## config.mk

```make
export PLATFORM = asap7
export DESIGN_NAME = hex_display_scanner_flat
export DESIGN_NICKNAME = d
export VERILOG_FILES = /design/src/rtl/hex_display_scanner_if.sv /design/src/rtl/hex_display_scanner.sv /design/src/flat_wrapper.sv
export SDC_FILE = /design/constraint.sdc
export NUM_CORES = 1
export LEC_CHECK = 0
export BUFFER_PORTS_ARGS = -buffer_cell BUFx2_ASAP7_75t_R
export CORE_UTILIZATION = 50
export CORNER = WC
export DETAILED_ROUTE_END_ITERATION = 12
export PLACE_DENSITY_LB_ADDON = 0.12
export SYNTH_ARGS = -nofsm -noshare
export SYNTH_HDL_FRONTEND = slang
export SYNTH_SLANG_ARGS = --single-unit
```

## constraint.sdc

```tcl
# times in ps, capacitances in fF
create_clock -name clk -period 1680 [get_ports clk]
set_input_delay 84 -clock clk [delete_from_list [all_inputs] [get_ports clk]]
set_output_delay 84 -clock clk [all_outputs]
set_load 1 [all_outputs]
```

## src/rtl/hex_display_scanner_if.sv

```systemverilog
// hex_display_scanner_if: value input and display outputs of the hex scanner
interface hex_display_scanner_if;
  logic [15:0] value;
  logic [3:0] an;
  logic [6:0] seg;
  logic frame;
  modport master(output value, input an, seg, frame);
  modport slave(input value, output an, seg, frame);
endinterface

```

## src/rtl/hex_display_scanner.sv

```systemverilog
// hex_display_scanner: multiplexed 4-digit hex 7-segment scanner with frame-latched value
module hex_display_scanner #(
  parameter int DIV_WIDTH = 16,
  parameter int BLANK_CYCLES = 4,
  parameter int ACTIVE_LOW = 1,
  parameter int BLANK_LEADING = 0
)(
  input logic clk,
  input logic arst_n,
  hex_display_scanner_if.slave bus
);
  localparam logic [3:0] AN_OFF = ACTIVE_LOW != 0 ? 4'hF : 4'h0;
  localparam logic [6:0] SEG_OFF = ACTIVE_LOW != 0 ? 7'h7F : 7'h00;
  localparam logic [6:0] HEX [16] = '{7'h3F, 7'h06, 7'h5B, 7'h4F, 7'h66, 7'h6D, 7'h7D, 7'h07,
                                      7'h7F, 7'h6F, 7'h77, 7'h7C, 7'h39, 7'h5E, 7'h79, 7'h71};
  logic [DIV_WIDTH-1:0] pre;
  logic [1:0] idx;
  logic [15:0] snap;
  logic [3:0] nib, an_d;
  logic [6:0] seg_d;
  logic load, sup, lit;
  // Decode the current scan position into the next digit drive; the load cycle sees the old snapshot
  always_comb begin
    load = pre == '0 && idx == 2'd0;
    nib = snap[{idx, 2'b00} +: 4];
    sup = BLANK_LEADING != 0 && (idx == 2'd3 ? snap[15:12] == 4'h0 :
                                 idx == 2'd2 ? snap[15:8] == 8'h00 :
                                 idx == 2'd1 ? snap[15:4] == 12'h000 : 1'b0);
    lit = int'(pre) >= BLANK_CYCLES && !sup;
    an_d = (lit ? 4'b0001 << idx : 4'h0) ^ AN_OFF;
    seg_d = (lit ? HEX[nib] : 7'h00) ^ SEG_OFF;
  end
  // Prescaler, digit index, once-per-frame snapshot and registered display outputs
  always_ff @(posedge clk or negedge arst_n)
    if (!arst_n) begin
      pre <= '0;
      idx <= 2'd0;
      snap <= 16'h0000;
      bus.frame <= 1'b0;
      bus.an <= AN_OFF;
      bus.seg <= SEG_OFF;
    end else begin
      pre <= pre + 1'b1;
      if (&pre) idx <= idx + 2'd1;
      if (load) snap <= bus.value;
      bus.frame <= load;
      bus.an <= an_d;
      bus.seg <= seg_d;
    end
endmodule
```

## src/flat_wrapper.sv

```systemverilog
// flat-port wrapper written by rule: the top's interface ports become plain ports
module hex_display_scanner_flat 
#(
  parameter int DIV_WIDTH = 16,
  parameter int BLANK_CYCLES = 4,
  parameter int ACTIVE_LOW = 1,
  parameter int BLANK_LEADING = 0
)
  (clk, arst_n, bus_value, bus_an, bus_seg, bus_frame);
  hex_display_scanner_if bus_i ();
  input logic clk;
  input logic arst_n;
  input wire logic [$bits(bus_i.value)-1:0] bus_value;
  output wire logic [$bits(bus_i.an)-1:0] bus_an;
  output wire logic [$bits(bus_i.seg)-1:0] bus_seg;
  output wire logic [$bits(bus_i.frame)-1:0] bus_frame;
  assign bus_i.value = bus_value;
  assign bus_an = bus_i.an;
  assign bus_seg = bus_i.seg;
  assign bus_frame = bus_i.frame;
  hex_display_scanner #(.DIV_WIDTH(DIV_WIDTH), .BLANK_CYCLES(BLANK_CYCLES), .ACTIVE_LOW(ACTIVE_LOW), .BLANK_LEADING(BLANK_LEADING)) u_core (.clk(clk), .arst_n(arst_n), .bus(bus_i));
endmodule
```

## asap7_excerpts/config.mk

```make
# Excerpt of asap7/config.mk
# A value set with ?= is a default, which the design's own settings replace.
export DONT_USE_CELLS          = *x1p*_ASAP7* *xp*_ASAP7*
export DONT_USE_CELLS          += SDF* ICG*
export PLACE_DENSITY ?= 0.60
export MIN_ROUTING_LAYER       ?= M2
export MIN_CLK_ROUTING_LAYER   ?= M4
export MAX_ROUTING_LAYER       ?= M7
```

## asap7_excerpts/tech.lef

```lef
# Excerpt of asap7/lef/asap7_tech_1x_201209.lef
LAYER M2
  TYPE ROUTING ;
  DIRECTION HORIZONTAL ;
  WIDTH 0.018 ;
  PITCH 0.045 0.036 ;
END M2
LAYER M3
  TYPE ROUTING ;
  DIRECTION VERTICAL ;
  PITCH 0.036 ;
  WIDTH 0.018 ;
END M3
LAYER M4
  TYPE ROUTING ;
  DIRECTION HORIZONTAL ;
  PITCH 0.048 ;
  WIDTH 0.024 ;
END M4
LAYER M5
  TYPE ROUTING ;
  DIRECTION VERTICAL ;
  PITCH 0.048 ;
  WIDTH 0.024 ;
END M5
LAYER M6
  TYPE ROUTING ;
  DIRECTION HORIZONTAL ;
  PITCH 0.064 ;
  WIDTH 0.032 ;
END M6
LAYER M7
  TYPE ROUTING ;
  DIRECTION VERTICAL ;
  PITCH 0.064 ;
  WIDTH 0.032 ;
  TYPE ROUTING ;
  DIRECTION VERTICAL ;
END M7
# Excerpt of asap7/lef/asap7sc7p5t_28_R_1x_220121a.lef
SITE asap7sc7p5t
  CLASS CORE ;
  SIZE 0.054 BY 0.270 ;
END asap7sc7p5t
```

## asap7_excerpts/setRC.tcl

```tcl
# Excerpt of asap7/setRC.tcl
# Resistance in kohm and capacitance in fF, per um of wire. Final timing uses extracted values instead.
set_layer_rc -layer M2 -resistance 4.62311E-02 -capacitance 1.84542E-01
set_layer_rc -layer M3 -resistance 3.63251E-02 -capacitance 1.53955E-01
set_layer_rc -layer M4 -resistance 2.03083E-02 -capacitance 1.89434E-01
set_layer_rc -layer M5 -resistance 1.93005E-02 -capacitance 1.71593E-01
set_layer_rc -layer M6 -resistance 1.18619E-02 -capacitance 1.76146E-01
set_layer_rc -layer M7 -resistance 1.25311E-02 -capacitance 1.47030E-01
set_wire_rc -signal -resistance 3.23151E-02 -capacitance 1.73323E-01
set_wire_rc -clock -resistance 5.13971E-02 -capacitance 1.44549E-01
```

## asap7_excerpts/cells.lib

```liberty
/* An excerpt, not the whole library; the values are those that the flow read. Cells: for some kinds
   of gate, the type with the most total area after synthesis of the first run. It also covers part
   of the worst setup path after layout of the first run. Delay tables are given for some arcs of
   that path, cut to the rows and columns near its slews and loads. Where several tables fit an
   arc's edges, the slowest sets its delay; tables that set no delay on this path are left out.
   Further tables are examples, with their first few index points only. All files have the units and
   conditions of the first. Other cells, attributes and tables are omitted. */
/* asap7/lib/NLDM/asap7sc7p5t_AO_RVT_SS_nldm_211120.lib.gz */
library (asap7sc7p5t_AO_RVT_SS_nldm_211120) {
  delay_model : table_lookup;
  capacitive_load_unit (1,ff);
  leakage_power_unit : "1pW";
  time_unit : "1ps";
  voltage_unit : "1V";
  input_threshold_pct_fall : 50;
  input_threshold_pct_rise : 50;
  nom_temperature : 100;
  nom_voltage : 0.63;
  output_threshold_pct_fall : 50;
  output_threshold_pct_rise : 50;
  slew_lower_threshold_pct_fall : 10;
  slew_lower_threshold_pct_rise : 10;
  slew_upper_threshold_pct_fall : 90;
  slew_upper_threshold_pct_rise : 90;
  operating_conditions (PVT_0P63V_100C) {
    process : 1;
    temperature : 100;
    voltage : 0.63;
  }
  cell (AO211x2_ASAP7_75t_R) {
    area : 0.23328;
    leakage_power () {
      value : 2513.79;
    }
    pin (Y) {
      direction : output;
      function : "(A1 * A2) + (B) + (C)";
      max_capacitance : 92.16;
    }
    pin (A1) {
      direction : input;
      capacitance : 0.843544;
    }
    pin (A2) {
      direction : input;
      capacitance : 0.793978;
    }
    pin (B) {
      direction : input;
      capacitance : 0.768002;
    }
    pin (C) {
      direction : input;
      capacitance : 0.807729;
    }
  }
}
/* asap7/lib/NLDM/asap7sc7p5t_OA_RVT_SS_nldm_211120.lib.gz */
library (asap7sc7p5t_OA_RVT_SS_nldm_211120) {
  cell (OA21x2_ASAP7_75t_R) {
    area : 0.10206;
    leakage_power () {
      value : 2495.68;
    }
    pin (Y) {
      direction : output;
      function : "(A1 * B) + (A2 * B)";
      max_capacitance : 92.16;
    }
    pin (A1) {
      direction : input;
      capacitance : 0.513005;
    }
    pin (A2) {
      direction : input;
      capacitance : 0.542924;
    }
    pin (B) {
      direction : input;
      capacitance : 0.531608;
    }
  }
}
/* asap7/lib/NLDM/asap7sc7p5t_SEQ_RVT_SS_nldm_220123.lib */
library (asap7sc7p5t_SEQ_RVT_SS_nldm_220123) {
  lu_table_template (delay_template_7x7) {
    variable_1 : input_net_transition;
    variable_2 : total_output_net_capacitance;
  }
  power_lut_template (passive_power_template_7x1) {
    variable_1 : input_transition_time;
  }
  cell (DFFASRHQNx1_ASAP7_75t_R) {
    area : 0.37908;
    leakage_power () {
      value : 4004.39;
    }
    pin (QN) {
      direction : output;
      function : "IQN";
      max_capacitance : 46.08;
      timing () {
        related_pin : "CLK";
        timing_sense : non_unate;
        timing_type : rising_edge;
        cell_fall (delay_template_7x7) {
          index_1 ("40, 80, 160");
          index_2 ("1.44, 2.88, 5.76, 11.52");
          values ( \
            "102.134, 116.347, 136.878, 169.595", \
            "113.186, 127.4, 147.952, 180.674", \
            "128.851, 143.06, 163.615, 196.357" \
          );
        }
      }
    }
    pin (CLK) {
      direction : input;
      capacitance : 0.433982;
      internal_power () {
        when : "(!D * !RESETN * !SETN * !QN)";
        rise_power (passive_power_template_7x1) {
          index_1 ("5, 10");
          values ( \
            "0.212268, 0.210696" \
          );
        }
      }
    }
    pin (D) {
      direction : input;
      capacitance : 0.527811;
    }
    pin (RESETN) {
      direction : input;
      capacitance : 0.704025;
    }
    pin (SETN) {
      direction : input;
      capacitance : 1.02641;
    }
    ff (IQN,IQNN) {
      clear : "!SETN";
      clocked_on : "CLK";
      next_state : "!D";
      preset : "!RESETN";
    }
  }
}
/* asap7/lib/NLDM/asap7sc7p5t_SIMPLE_RVT_SS_nldm_211120.lib.gz */
library (asap7sc7p5t_SIMPLE_RVT_SS_nldm_211120) {
  lu_table_template (delay_template_7x7_x1) {
    variable_1 : input_net_transition;
    variable_2 : total_output_net_capacitance;
  }
  power_lut_template (power_template_7x7_x1) {
    variable_1 : input_transition_time;
    variable_2 : total_output_net_capacitance;
  }
  cell (NAND2x1_ASAP7_75t_R) {
    area : 0.08748;
    leakage_power () {
      value : 1019.9;
    }
    pin (Y) {
      direction : output;
      function : "(!A) + (!B)";
      max_capacitance : 46.08;
      internal_power () {
        related_pin : "B";
        rise_power (power_template_7x7_x1) {
          index_1 ("5, 10");
          index_2 ("0.72, 1.44, 2.88");
          values ( \
            "0.154834, 0.159677, 0.1632", \
            "0.148475, 0.154539, 0.158739" \
          );
        }
      }
    }
    pin (A) {
      direction : input;
      capacitance : 0.924899;
    }
    pin (B) {
      direction : input;
      capacitance : 0.924444;
    }
  }
  cell (OR5x1_ASAP7_75t_R) {
    area : 0.11664;
    pin (Y) {
      direction : output;
      function : "(A) + (B) + (C) + (D) + (E)";
      max_capacitance : 46.08;
      timing () {
        related_pin : "E";
        timing_sense : positive_unate;
        timing_type : combinational;
        cell_fall (delay_template_7x7_x1) {
          index_1 ("20, 40, 80");
          index_2 ("1.44, 2.88");
          values ( \
            "80.7947, 91.9709", \
            "83.8743, 95.0801", \
            "89.0235, 100.183" \
          );
        }
      }
    }
    pin (A) {
      direction : input;
      capacitance : 0.483058;
    }
    pin (B) {
      direction : input;
      capacitance : 0.434739;
    }
    pin (C) {
      direction : input;
      capacitance : 0.433194;
    }
    pin (D) {
      direction : input;
      capacitance : 0.434474;
    }
    pin (E) {
      direction : input;
      capacitance : 0.47167;
    }
  }
  cell (OR5x2_ASAP7_75t_R) {
    area : 0.13122;
    pin (Y) {
      direction : output;
      function : "(A) + (B) + (C) + (D) + (E)";
      max_capacitance : 92.16;
      timing () {
        related_pin : "E";
        timing_sense : positive_unate;
        timing_type : combinational;
        cell_fall (delay_template_7x7_x1) {
          index_1 ("40, 80");
          index_2 ("2.88, 5.76");
          values ( \
            "101.055, 113.648", \
            "106.168, 118.725" \
          );
        }
      }
    }
    pin (A) {
      direction : input;
      capacitance : 0.482378;
    }
    pin (B) {
      direction : input;
      capacitance : 0.432073;
    }
    pin (C) {
      direction : input;
      capacitance : 0.430421;
    }
    pin (D) {
      direction : input;
      capacitance : 0.432765;
    }
    pin (E) {
      direction : input;
      capacitance : 0.470521;
    }
  }
  cell (XNOR2x1_ASAP7_75t_R) {
    area : 0.17496;
    pin (Y) {
      direction : output;
      function : "(A * B) + (!A * !B)";
      max_capacitance : 46.08;
      timing () {
        related_pin : "B";
        timing_sense : negative_unate;
        timing_type : combinational;
        when : "!A";
        cell_rise (delay_template_7x7_x1) {
          index_1 ("20, 40");
          index_2 ("0.72, 1.44");
          values ( \
            "18.6137, 23.3377", \
            "22.6811, 28.1263" \
          );
        }
      }
    }
    pin (A) {
      direction : input;
      capacitance : 1.3931;
    }
    pin (B) {
      direction : input;
      capacitance : 1.40192;
    }
  }
  cell (XOR2x2_ASAP7_75t_R) {
    area : 0.16038;
    leakage_power () {
      value : 3291.53;
    }
    pin (Y) {
      direction : output;
      function : "(A * !B) + (!A * B)";
      max_capacitance : 92.16;
    }
    pin (A) {
      direction : input;
      capacitance : 0.847255;
    }
    pin (B) {
      direction : input;
      capacitance : 0.901156;
    }
  }
}
```

---- After elaboration in Yosys (flattened, before gate mapping) ----
Memories as Yosys holds them, arrays and structs flattened.
Cells that the tools add are included.
word-level totals
  bits in registers ....................... 46
  ROM bits ................................ 112
  bits of input ports ..................... 18
  output and inout bits ................... 12
  word-level logic and storage cells ...... 24
  memories kept ........................... 1
cells by class
  $add $sub $neg .......................... 2
  magnitude comparators ................... 2
  shift operators ......................... 2
  muxes and demuxes ....................... 4
  bitwise gates (word level) .............. 3
  reductions and logical operators ........ 4
memory list
  name             words  width  rd ports  clocked after memory_dff  wr ports  line                       RTL
  (no name shown)  16     7      1         0                         0         hex_display_scanner.sv:31  seg_d = (lit ? HEX[nib] : 7'h00) ^ SEG_OFF;
operators by type and width
  operator               number
  $mux 7                 3
  $add 16x1->16 const B  1
  $ge 16x3->1 const B    1
  $logic_not 16->1       1
  $reduce_and 16->1      1
  $shiftx 16x5->4        1
  $not 7->7              1
  $ge 5x5->1 const B     1
  $not 4->5              1
  $mux 4                 1
  $not 4->4              1
  $shl 1x2->4 const A    1
  $add 2x1->2 const B    1
  $logic_not 2->1        1
  $logic_and 1x1->1      1

---- Longest topological paths before layout ----
Gate-level depths: netlist of the first run.
  depth in word-level cells ............... 7
  gate-level depth with buffers ........... 7
  depth with buffers taken out ............ 5

---- Least setup slack after synthesis of the first run ----
Ideal clock, no wire load.
  kind .................................... register -> register
  start point ............................. reg u_core.pre[0]
  end point ............................... reg u_core.idx[1]
  setup time .............................. 38.5 ps
  arrival ................................. 522.4 ps
  required time ........................... 1641.5 ps
  setup slack ............................. 1119.0 ps
  stages on the path, launching flop included .. 6
  path buffers ............................ 0
  clock period less this slack ............ 561.0 ps
  path through ............................ DFFASRHQNx1 -> OR5x2 -> OR5x2 -> OR5x2 -> OR5x1 -> XNOR2x1
on the way
  cells in the longest elaborated chain, start to end .. 1
RTL lines
  element                 line                       RTL
  from (decl)             hex_display_scanner.sv:16  logic [DIV_WIDTH-1:0] pre;
  from (signal assigned)  hex_display_scanner.sv:43  pre <= pre + 1'b1;
  $reduce_and 16->1       hex_display_scanner.sv:44  if (&pre) idx <= idx + 2'd1;
  to (signal assigned)    hex_display_scanner.sv:44
  to (decl)               hex_display_scanner.sv:17  logic [1:0] idx;
Every way passes these cells.
A chain may end at the register's enable or synchronous reset.

---- Final worst setup path of the first run ----
Ends and elaborated chain as after synthesis.

---- Cells and area after synthesis of the first run, for the excerpt's cell types ----
instances and area
  cell type         number  area of all instances (µm²)
  DFFASRHQNx1       46      17.438
  NAND2x1           27      2.362
  OA21x2            16      1.633
  XOR2x2            10      1.604
  AO211x2           6       1.400
  OR5x2             3       0.394
  XNOR2x1           2       0.350
  OR5x1             1       0.117
  other types (23)  99      9.608
  all cells         210     34.905

---- Worst setup path after layout of the first run, arc by arc ----
Extracted parasitics: loads include the wires, and delays are computed at the effective capacitance, not at the whole load.
launch
  kind .................................... register -> register
  launch clock arrival .................... 81.4 ps
arc by arc
  cell type    timing arc  transitions   wire delay to the input (ps)  input slew (ps)  load (fF)  arc delay (ps)
  DFFASRHQNx1  CLK to QN   rise to fall  0.0                           61.7             4.54       133.9
  OR5x2        E to Y      fall to fall  0.6                           79.5             3.22       107.5
  OR5x2        E to Y      fall to fall  0.2                           43.0             3.13       102.4
  OR5x2        E to Y      fall to fall  0.3                           42.5             4.41       107.8
  OR5x1        E to Y      fall to fall  0.5                           51.0             1.52       85.9
  XNOR2x1      B to Y      fall to rise  0.1                           36.7             0.69       21.8
end of the path
  arrival ................................. 642.5 ps
  required time ........................... 1728.7 ps
  setup slack ............................. 1086.2 ps

==> impl_metrics.toml, run 1 <==
[drt]
via_per_inst = 6.12
vias = 2116
drt-m2-wl_um = 211
ant_nets = 0
m4_length_um = 47
drt-total-wl_um = 526
drc = 0
first_pass_iters = 4
wl_per_cell_um = 1.52
drt_first_iter_violations = 58
m3WireLength_um = 251

[clocking]
path_clk_slew_ps = 62
insertion_delay_ps = 82
cts_setup_buffers = 0
ctsResizeCount = 0
clockBufferDepth = 2
root_buffer = "BUFx2"
ctsHoldBuffers = 0
htree_levels = 2
cts_buffers = 5
cts_tree = "done"
clock-sinks = 46

[power]
power_per_cell_area_nw_per_um2 = 865
peakVddDrop_v = 0.000288
cellLeakagePower_uw = 0.372
finalPower_uw = 35.4

[critical_path]
cp.required_ps = 1729
worst-path-buf-inv = 0
path_cells = "OR5x2, OR5x2, OR5x2, OR5x1, XNOR2x1"
crit_top_cell = "OR5x2"
reg2reg_depth = 5
critPathMaxFanout = 6
crit_slowest_cell = "DFFASRHQNx1"
crit_start = "u_core.pre[0]"
cp-end-kind = "flip-flop"
cp.arrival_ps = 643
cp_top_family = "simple AND/OR/NAND/NOR gates"
r2r_slack_ps = 1086
timing.rr.start = "u_core.pre[0]"
r2r-end = "u_core.idx[1]"
crit_cells = 5
crit_type = "reg -> reg"
max_stage_delay_ps = 134
cp-start-kind = "flip-flop"

[global_route]
grt_pass1_vias = 1914
grt_util_all_layers_pct = 6.34
grt_max_degree = 33
overflow = 0
grt_pass1_wl_um = 902

[yosys]
syn_area_um2 = 34.9
synthCells = 210
seq_area_frac_synth_pct = 50.0
ys_types = 31
synth_common_cells = "DFFASRHQNx1 (46), NAND2x1 (27), INVx1 (19)"
async_flop_share_pct = 100
syn_area_per_cell_um2 = 0.166
synth_top_cell_by_area = "DFFASRHQNx1"
yosys_warnings = 1
synth_top_area_share_pct = 50.0
synth_top_cells_by_area = "DFFASRHQNx1 (50%), NAND2x1 (6.8%), OA21x2 (4.7%)"
synth_most_common_cell = "DFFASRHQNx1"
synth_seq_cells = 46
synth_ff_type = "DFFASRHQNx1"

[floorplanning]
die_width_um = 10.4
io_pins = 30
rows = 30
floorplan.initialDensity_pct = 51.8
die_area_um2 = 107
die_h_um = 10.4
coreArea_um2 = 67.4

[cells_and_area]
n_fill_cell = 389
area_delta_synth_final_pct = 17.2
antennaDiodeCount = 0
nets = 304
drive_above_1_share_pct = 37.4

[place]
dp_hpwl_um = 404
numPortBuffers = 29
place.gp.congestion = 0.575

[sta]
post-route-min-period_ps = 594
tightest_slew_ps = 209
slew_headroom_pct = 34.7
fin_crit_sh_pct = 35.3
slew_viol_final = 0
skew_ps = 9.04
hold_viol = 0
setup_viol = 0
timing.hold.ws_ps = 10.2
fin_setup_tns_ps = 0
rsz0062_at_grt = "no"
max_clock_freq_mhz = 1680

[outcome]
status = "completed"

[job]
cap_violations = 0

[min_path]
hold_class = "in -> async"
-- placed cells by master (no fill, tap or decap) --
cell / instances
NAND2x1: 27
AND5x1: 1
AND4x2: 1
OA21x2: 16
OR5x2: 3
AND2x2: 15
AO221x1: 4
OA221x2: 1
OAI21x1: 7
XNOR2x2: 2
TIEHIx1: 46
INVx4: 1
OR2x2: 4
BUFx2: 37
AO31x2: 2
INVx1: 19
OR4x2: 1
NOR2x1: 3
DFFASRHQNx1: 46
MAJx2: 1
OR4x1: 2
OR5x1: 1
XNOR2x1: 2
NAND3x1: 1
AND4x1: 5
OA211x2: 7
OR3x1: 8
AOI211x1: 4
AND3x1: 2
AO22x1: 1
AO211x2: 6
XOR2x2: 10
-- layer usage --
metal / vias to the layer above / part of all wire, % / track usage [%]
M5: 0 / 2.7 / 1.82
M2: 1176 / 40 / 14.7
M1: 826 / - / -
M3: 102 / 48 / 11.9
M7: - / 0 / 0
M4: 12 / 8.9 / 2.83
M6: 0 / 0 / 0
-- area by class of cell --
| type | instances | area, um^2 | share of cell area [%] |
|---|---|---|---|
| Multi-Input combinational cell | 137 | 16.1 | 39.3 |
| Clock inverter | 1 | 0.0875 | 0.214 |
| Clock buffer | 6 | 0.437 | 1.07 |
| Sequential cell | 46 | 17.4 | 42.6 |
| Tap cell | 60 | 1.75 | 4.28 |
| Timing Repair Buffer | 31 | 2.26 | 5.53 |
| Inverter | 19 | 0.831 | 2.03 |
| Tie cell | 46 | 2.01 | 4.92 |
-- report_power, final --
| part | total (uW) | switching, uW | internal [uW] |
|---|---|---|---|
| Clock | 10.8 | 7.67 | 3.10 |
| Combinational | 5.50 | 2.69 | 2.55 |
| Sequential | 19.1 | 0.481 | 18.5 |
| Total | 35.4 | 10.8 | 24.2 |
-- worst reg2reg max path, stage by stage (launching register included) --
cell and delay [ps]:
DFFASRHQNx1 134, OR5x2 108, OR5x2 103, OR5x2 108
OR5x1 86, XNOR2x1 22
-- worst max path at each step --
stage | end | slack, ps
global route | u_core.idx[1] | 1075
global placement | u_core.idx[1] | 1103
CTS | u_core.idx[1] | 1086
finish | u_core.idx[1] | 1086
detailed placement | u_core.idx[1] | 1096
floorplan | u_core.idx[1] | 1119
-- kinds of logic (layout without fill, tap and decap cells) --
logic type | count (synthesis) | after routing | synth area share, %
flops | 46 | 46 | 50.0
fa+ha+maj | 1 | 1 | 0.376
simple gates | 74 | 74 | 19.8
xor+xnor | 14 | 14 | 6.52
other cells | 1 | 46 | 0.125
compound gates | 48 | 48 | 19.4
buf+inv | 26 | 57 | 3.84
-- metrics by stage --
| step | worst slack (ps) | std cells | utilization (%) | instance area, um^2 |
|---|---|---|---|---|
| 2_1_floorplan | 1119 | 255 | - | 36.9 |
| 3_3_place_gp | 1103 | 339 | 59.9 | 40.4 |
| 3_5_place_dp | 1096 | 339 | 59.9 | 40.4 |
| 4_1_cts | 1086 | 346 | 60.7 | 40.9 |
| 5_1_grt | 1075 | 346 | 60.7 | 40.9 |
| 6_report | 1086 | 346 | 60.7 | 40.9 |
-- registers in the layout (all words and copies together) (netlist names) --
signal and flops:
u_core.snap 16, u_core.idx 2, u_core.bus.an 4, u_core.pre 16, u_core.bus.frame 1, u_core.bus.seg 7
No activity file was read; power rests on OpenSTA's default activity.
==> run 2, diff against run 1 <==
Clock period 1680 ps to 510 ps, I/O delays scaled along.
==> impl_metrics.toml, run 2 (synthesis results as in run 1) <==
[outcome]
status = "completed"

[sta]
slew_viol_final = 0
timing.hold.ws_ps = 14.7
fin_crit_sh_pct = 96.5
post-route-min-period_ps = 492
hold_viol = 0
max_clock_freq_mhz = 2030
rsz0062_at_grt = "no"
fin_setup_tns_ps = 0
slew_headroom_pct = 45.6
tightest_slew_ps = 174
setup_viol = 0
skew_ps = 10.0

[floorplanning]
io_pins = 30
die_h_um = 10.4
floorplan.initialDensity_pct = 51.8
coreArea_um2 = 67.4
rows = 30
die_width_um = 10.4
die_area_um2 = 107

[critical_path]
crit_slowest_cell = "DFFASRHQNx1"
max_stage_delay_ps = 107
cp_top_family = "simple AND/OR/NAND/NOR gates"
cp-start-kind = "flip-flop"
r2r-end = "u_core.pre[15]"
timing.rr.start = "u_core.pre[1]"
reg2reg_depth = 5
cp.arrival_ps = 549
cp-end-kind = "flip-flop"
crit_start = "u_core.pre[1]"
cp.required_ps = 567
crit_top_cell = "OR5x2"
path_cells = "OR5x2, OR5x2, OR5x2, OR3x1, XOR2x2"
critPathMaxFanout = 4
worst-path-buf-inv = 0
crit_type = "reg -> reg"
r2r_slack_ps = 18

[clocking]
cts_setup_buffers = 0
insertion_delay_ps = 84
cts_buffers = 5
ctsResizeCount = 0
ctsHoldBuffers = 36
clockBufferDepth = 2
root_buffer = "BUFx2"
path_clk_slew_ps = 64
clock-sinks = 46
cts_tree = "done"
htree_levels = 2

[drt]
vias = 2327
first_pass_iters = 4
m3WireLength_um = 269
ant_nets = 0
drt_first_iter_violations = 35
drt-m2-wl_um = 223
via_per_inst = 5.85
drt-total-wl_um = 553
maxUsedRoutingLayer = "M5"
m4_length_um = 42
drc = 0
wl_per_cell_um = 1.39

[cells_and_area]
final_cell_mix = "BUFx2 (86), DFFASRHQNx1 (46), TIEHIx1 (46)"
finalNonFillerCells = 398
layout_commonest_cell = "BUFx2"
antennaDiodeCount = 0
n_fill_cell = 365
area_delta_synth_final_pct = 28.8
reg_top3 = "u_core.pre: 16 flops, u_core.snap: 16 flops, u_core.bus.seg: 7 flops"
nets = 355
final_area_um2 = 45.0
postLayoutCoreUtil_pct = 66.8
drive_above_1_share_pct = 47.0

[job]
cap_violations = 0

[place]
numPortBuffers = 29
dp.cells = 354
place_area_um2 = 41.5
dp_hpwl_um = 401
place.gp.congestion = 0.584

[min_path]
whs_endpoint = "u_core.snap[0]"
hold_class = "in -> reg"
min_from = "bus_value[0]"
holdPathStages = 4

[global_route]
overflow = 0
grt_util_all_layers_pct = 6.78
grt_pass1_wl_um = 970
grt_max_degree = 33
grt_pass1_vias = 2160

[power]
cellLeakagePower_uw = 0.441
power_per_cell_area_nw_per_um2 = 2900
peakVddDrop_v = 0.00132
run 2: changes by cell type in the layout (fill, tap and decap cells not counted):
cell	before	now
BUFx8	0	1
BUFx2	37	86
BUFx10	0	1
BUFx5	0	1
run 2: layout make-up:
type / count / area, um^2 / area share (%)
clock buffers: 7 / 0.744 / 1.65
clock inverters: 1 / 0.0875 / 0.195
inverters: 19 / 0.831 / 1.85
multi-input cells: 137 / 16.1 / 35.8
flip-flops and latches: 46 / 17.4 / 38.8
well taps: 60 / 1.75 / 3.89
tie cells: 46 / 2.01 / 4.47
repair buffers: 82 / 6.02 / 13.4
run 2: worst max-delay path by stage:
stage / end / depth (start not counted)
floorplan: u_core.pre[15] / 5
global placement: u_core.pre[15] / 5
detailed placement: u_core.pre[15] / 5
CTS: u_core.pre[15] / 5
global route: u_core.pre[15] / 5
finish: u_core.pre[15] / 5
run 2: metrics by stage:
stage	worst slack (ps)	total power, uW
finish	17.8	130
global route	10.8	135
CTS	19.0	131
detailed placement	32.4	82.1
global placement	36.9	82.0
floorplan	-19.8	76.5
run 2: routing by layer:
metal  up-vias  GRT usage, %
M7           -             0
M6           0             0
M5           0          2.17
M4          16          2.27
M3          94          13.2
M2        1286          15.6
M1         931             -
run 2: report_power, final:
group	internal, uW	leakage [uW]	switching, uW
logic	11.1	0.322	9.80
clock network	20.3	0.0137	26.0
registers	60.9	0.105	1.57
total	92.4	0.441	37.4
run 2: worst reg2reg max path, stage delays in order (launching register included):
cell,delay (ps)
DFFASRHQNx1,107
OR5x2,91
OR5x2,78
OR5x2,85
OR3x1,54
XOR2x2,52
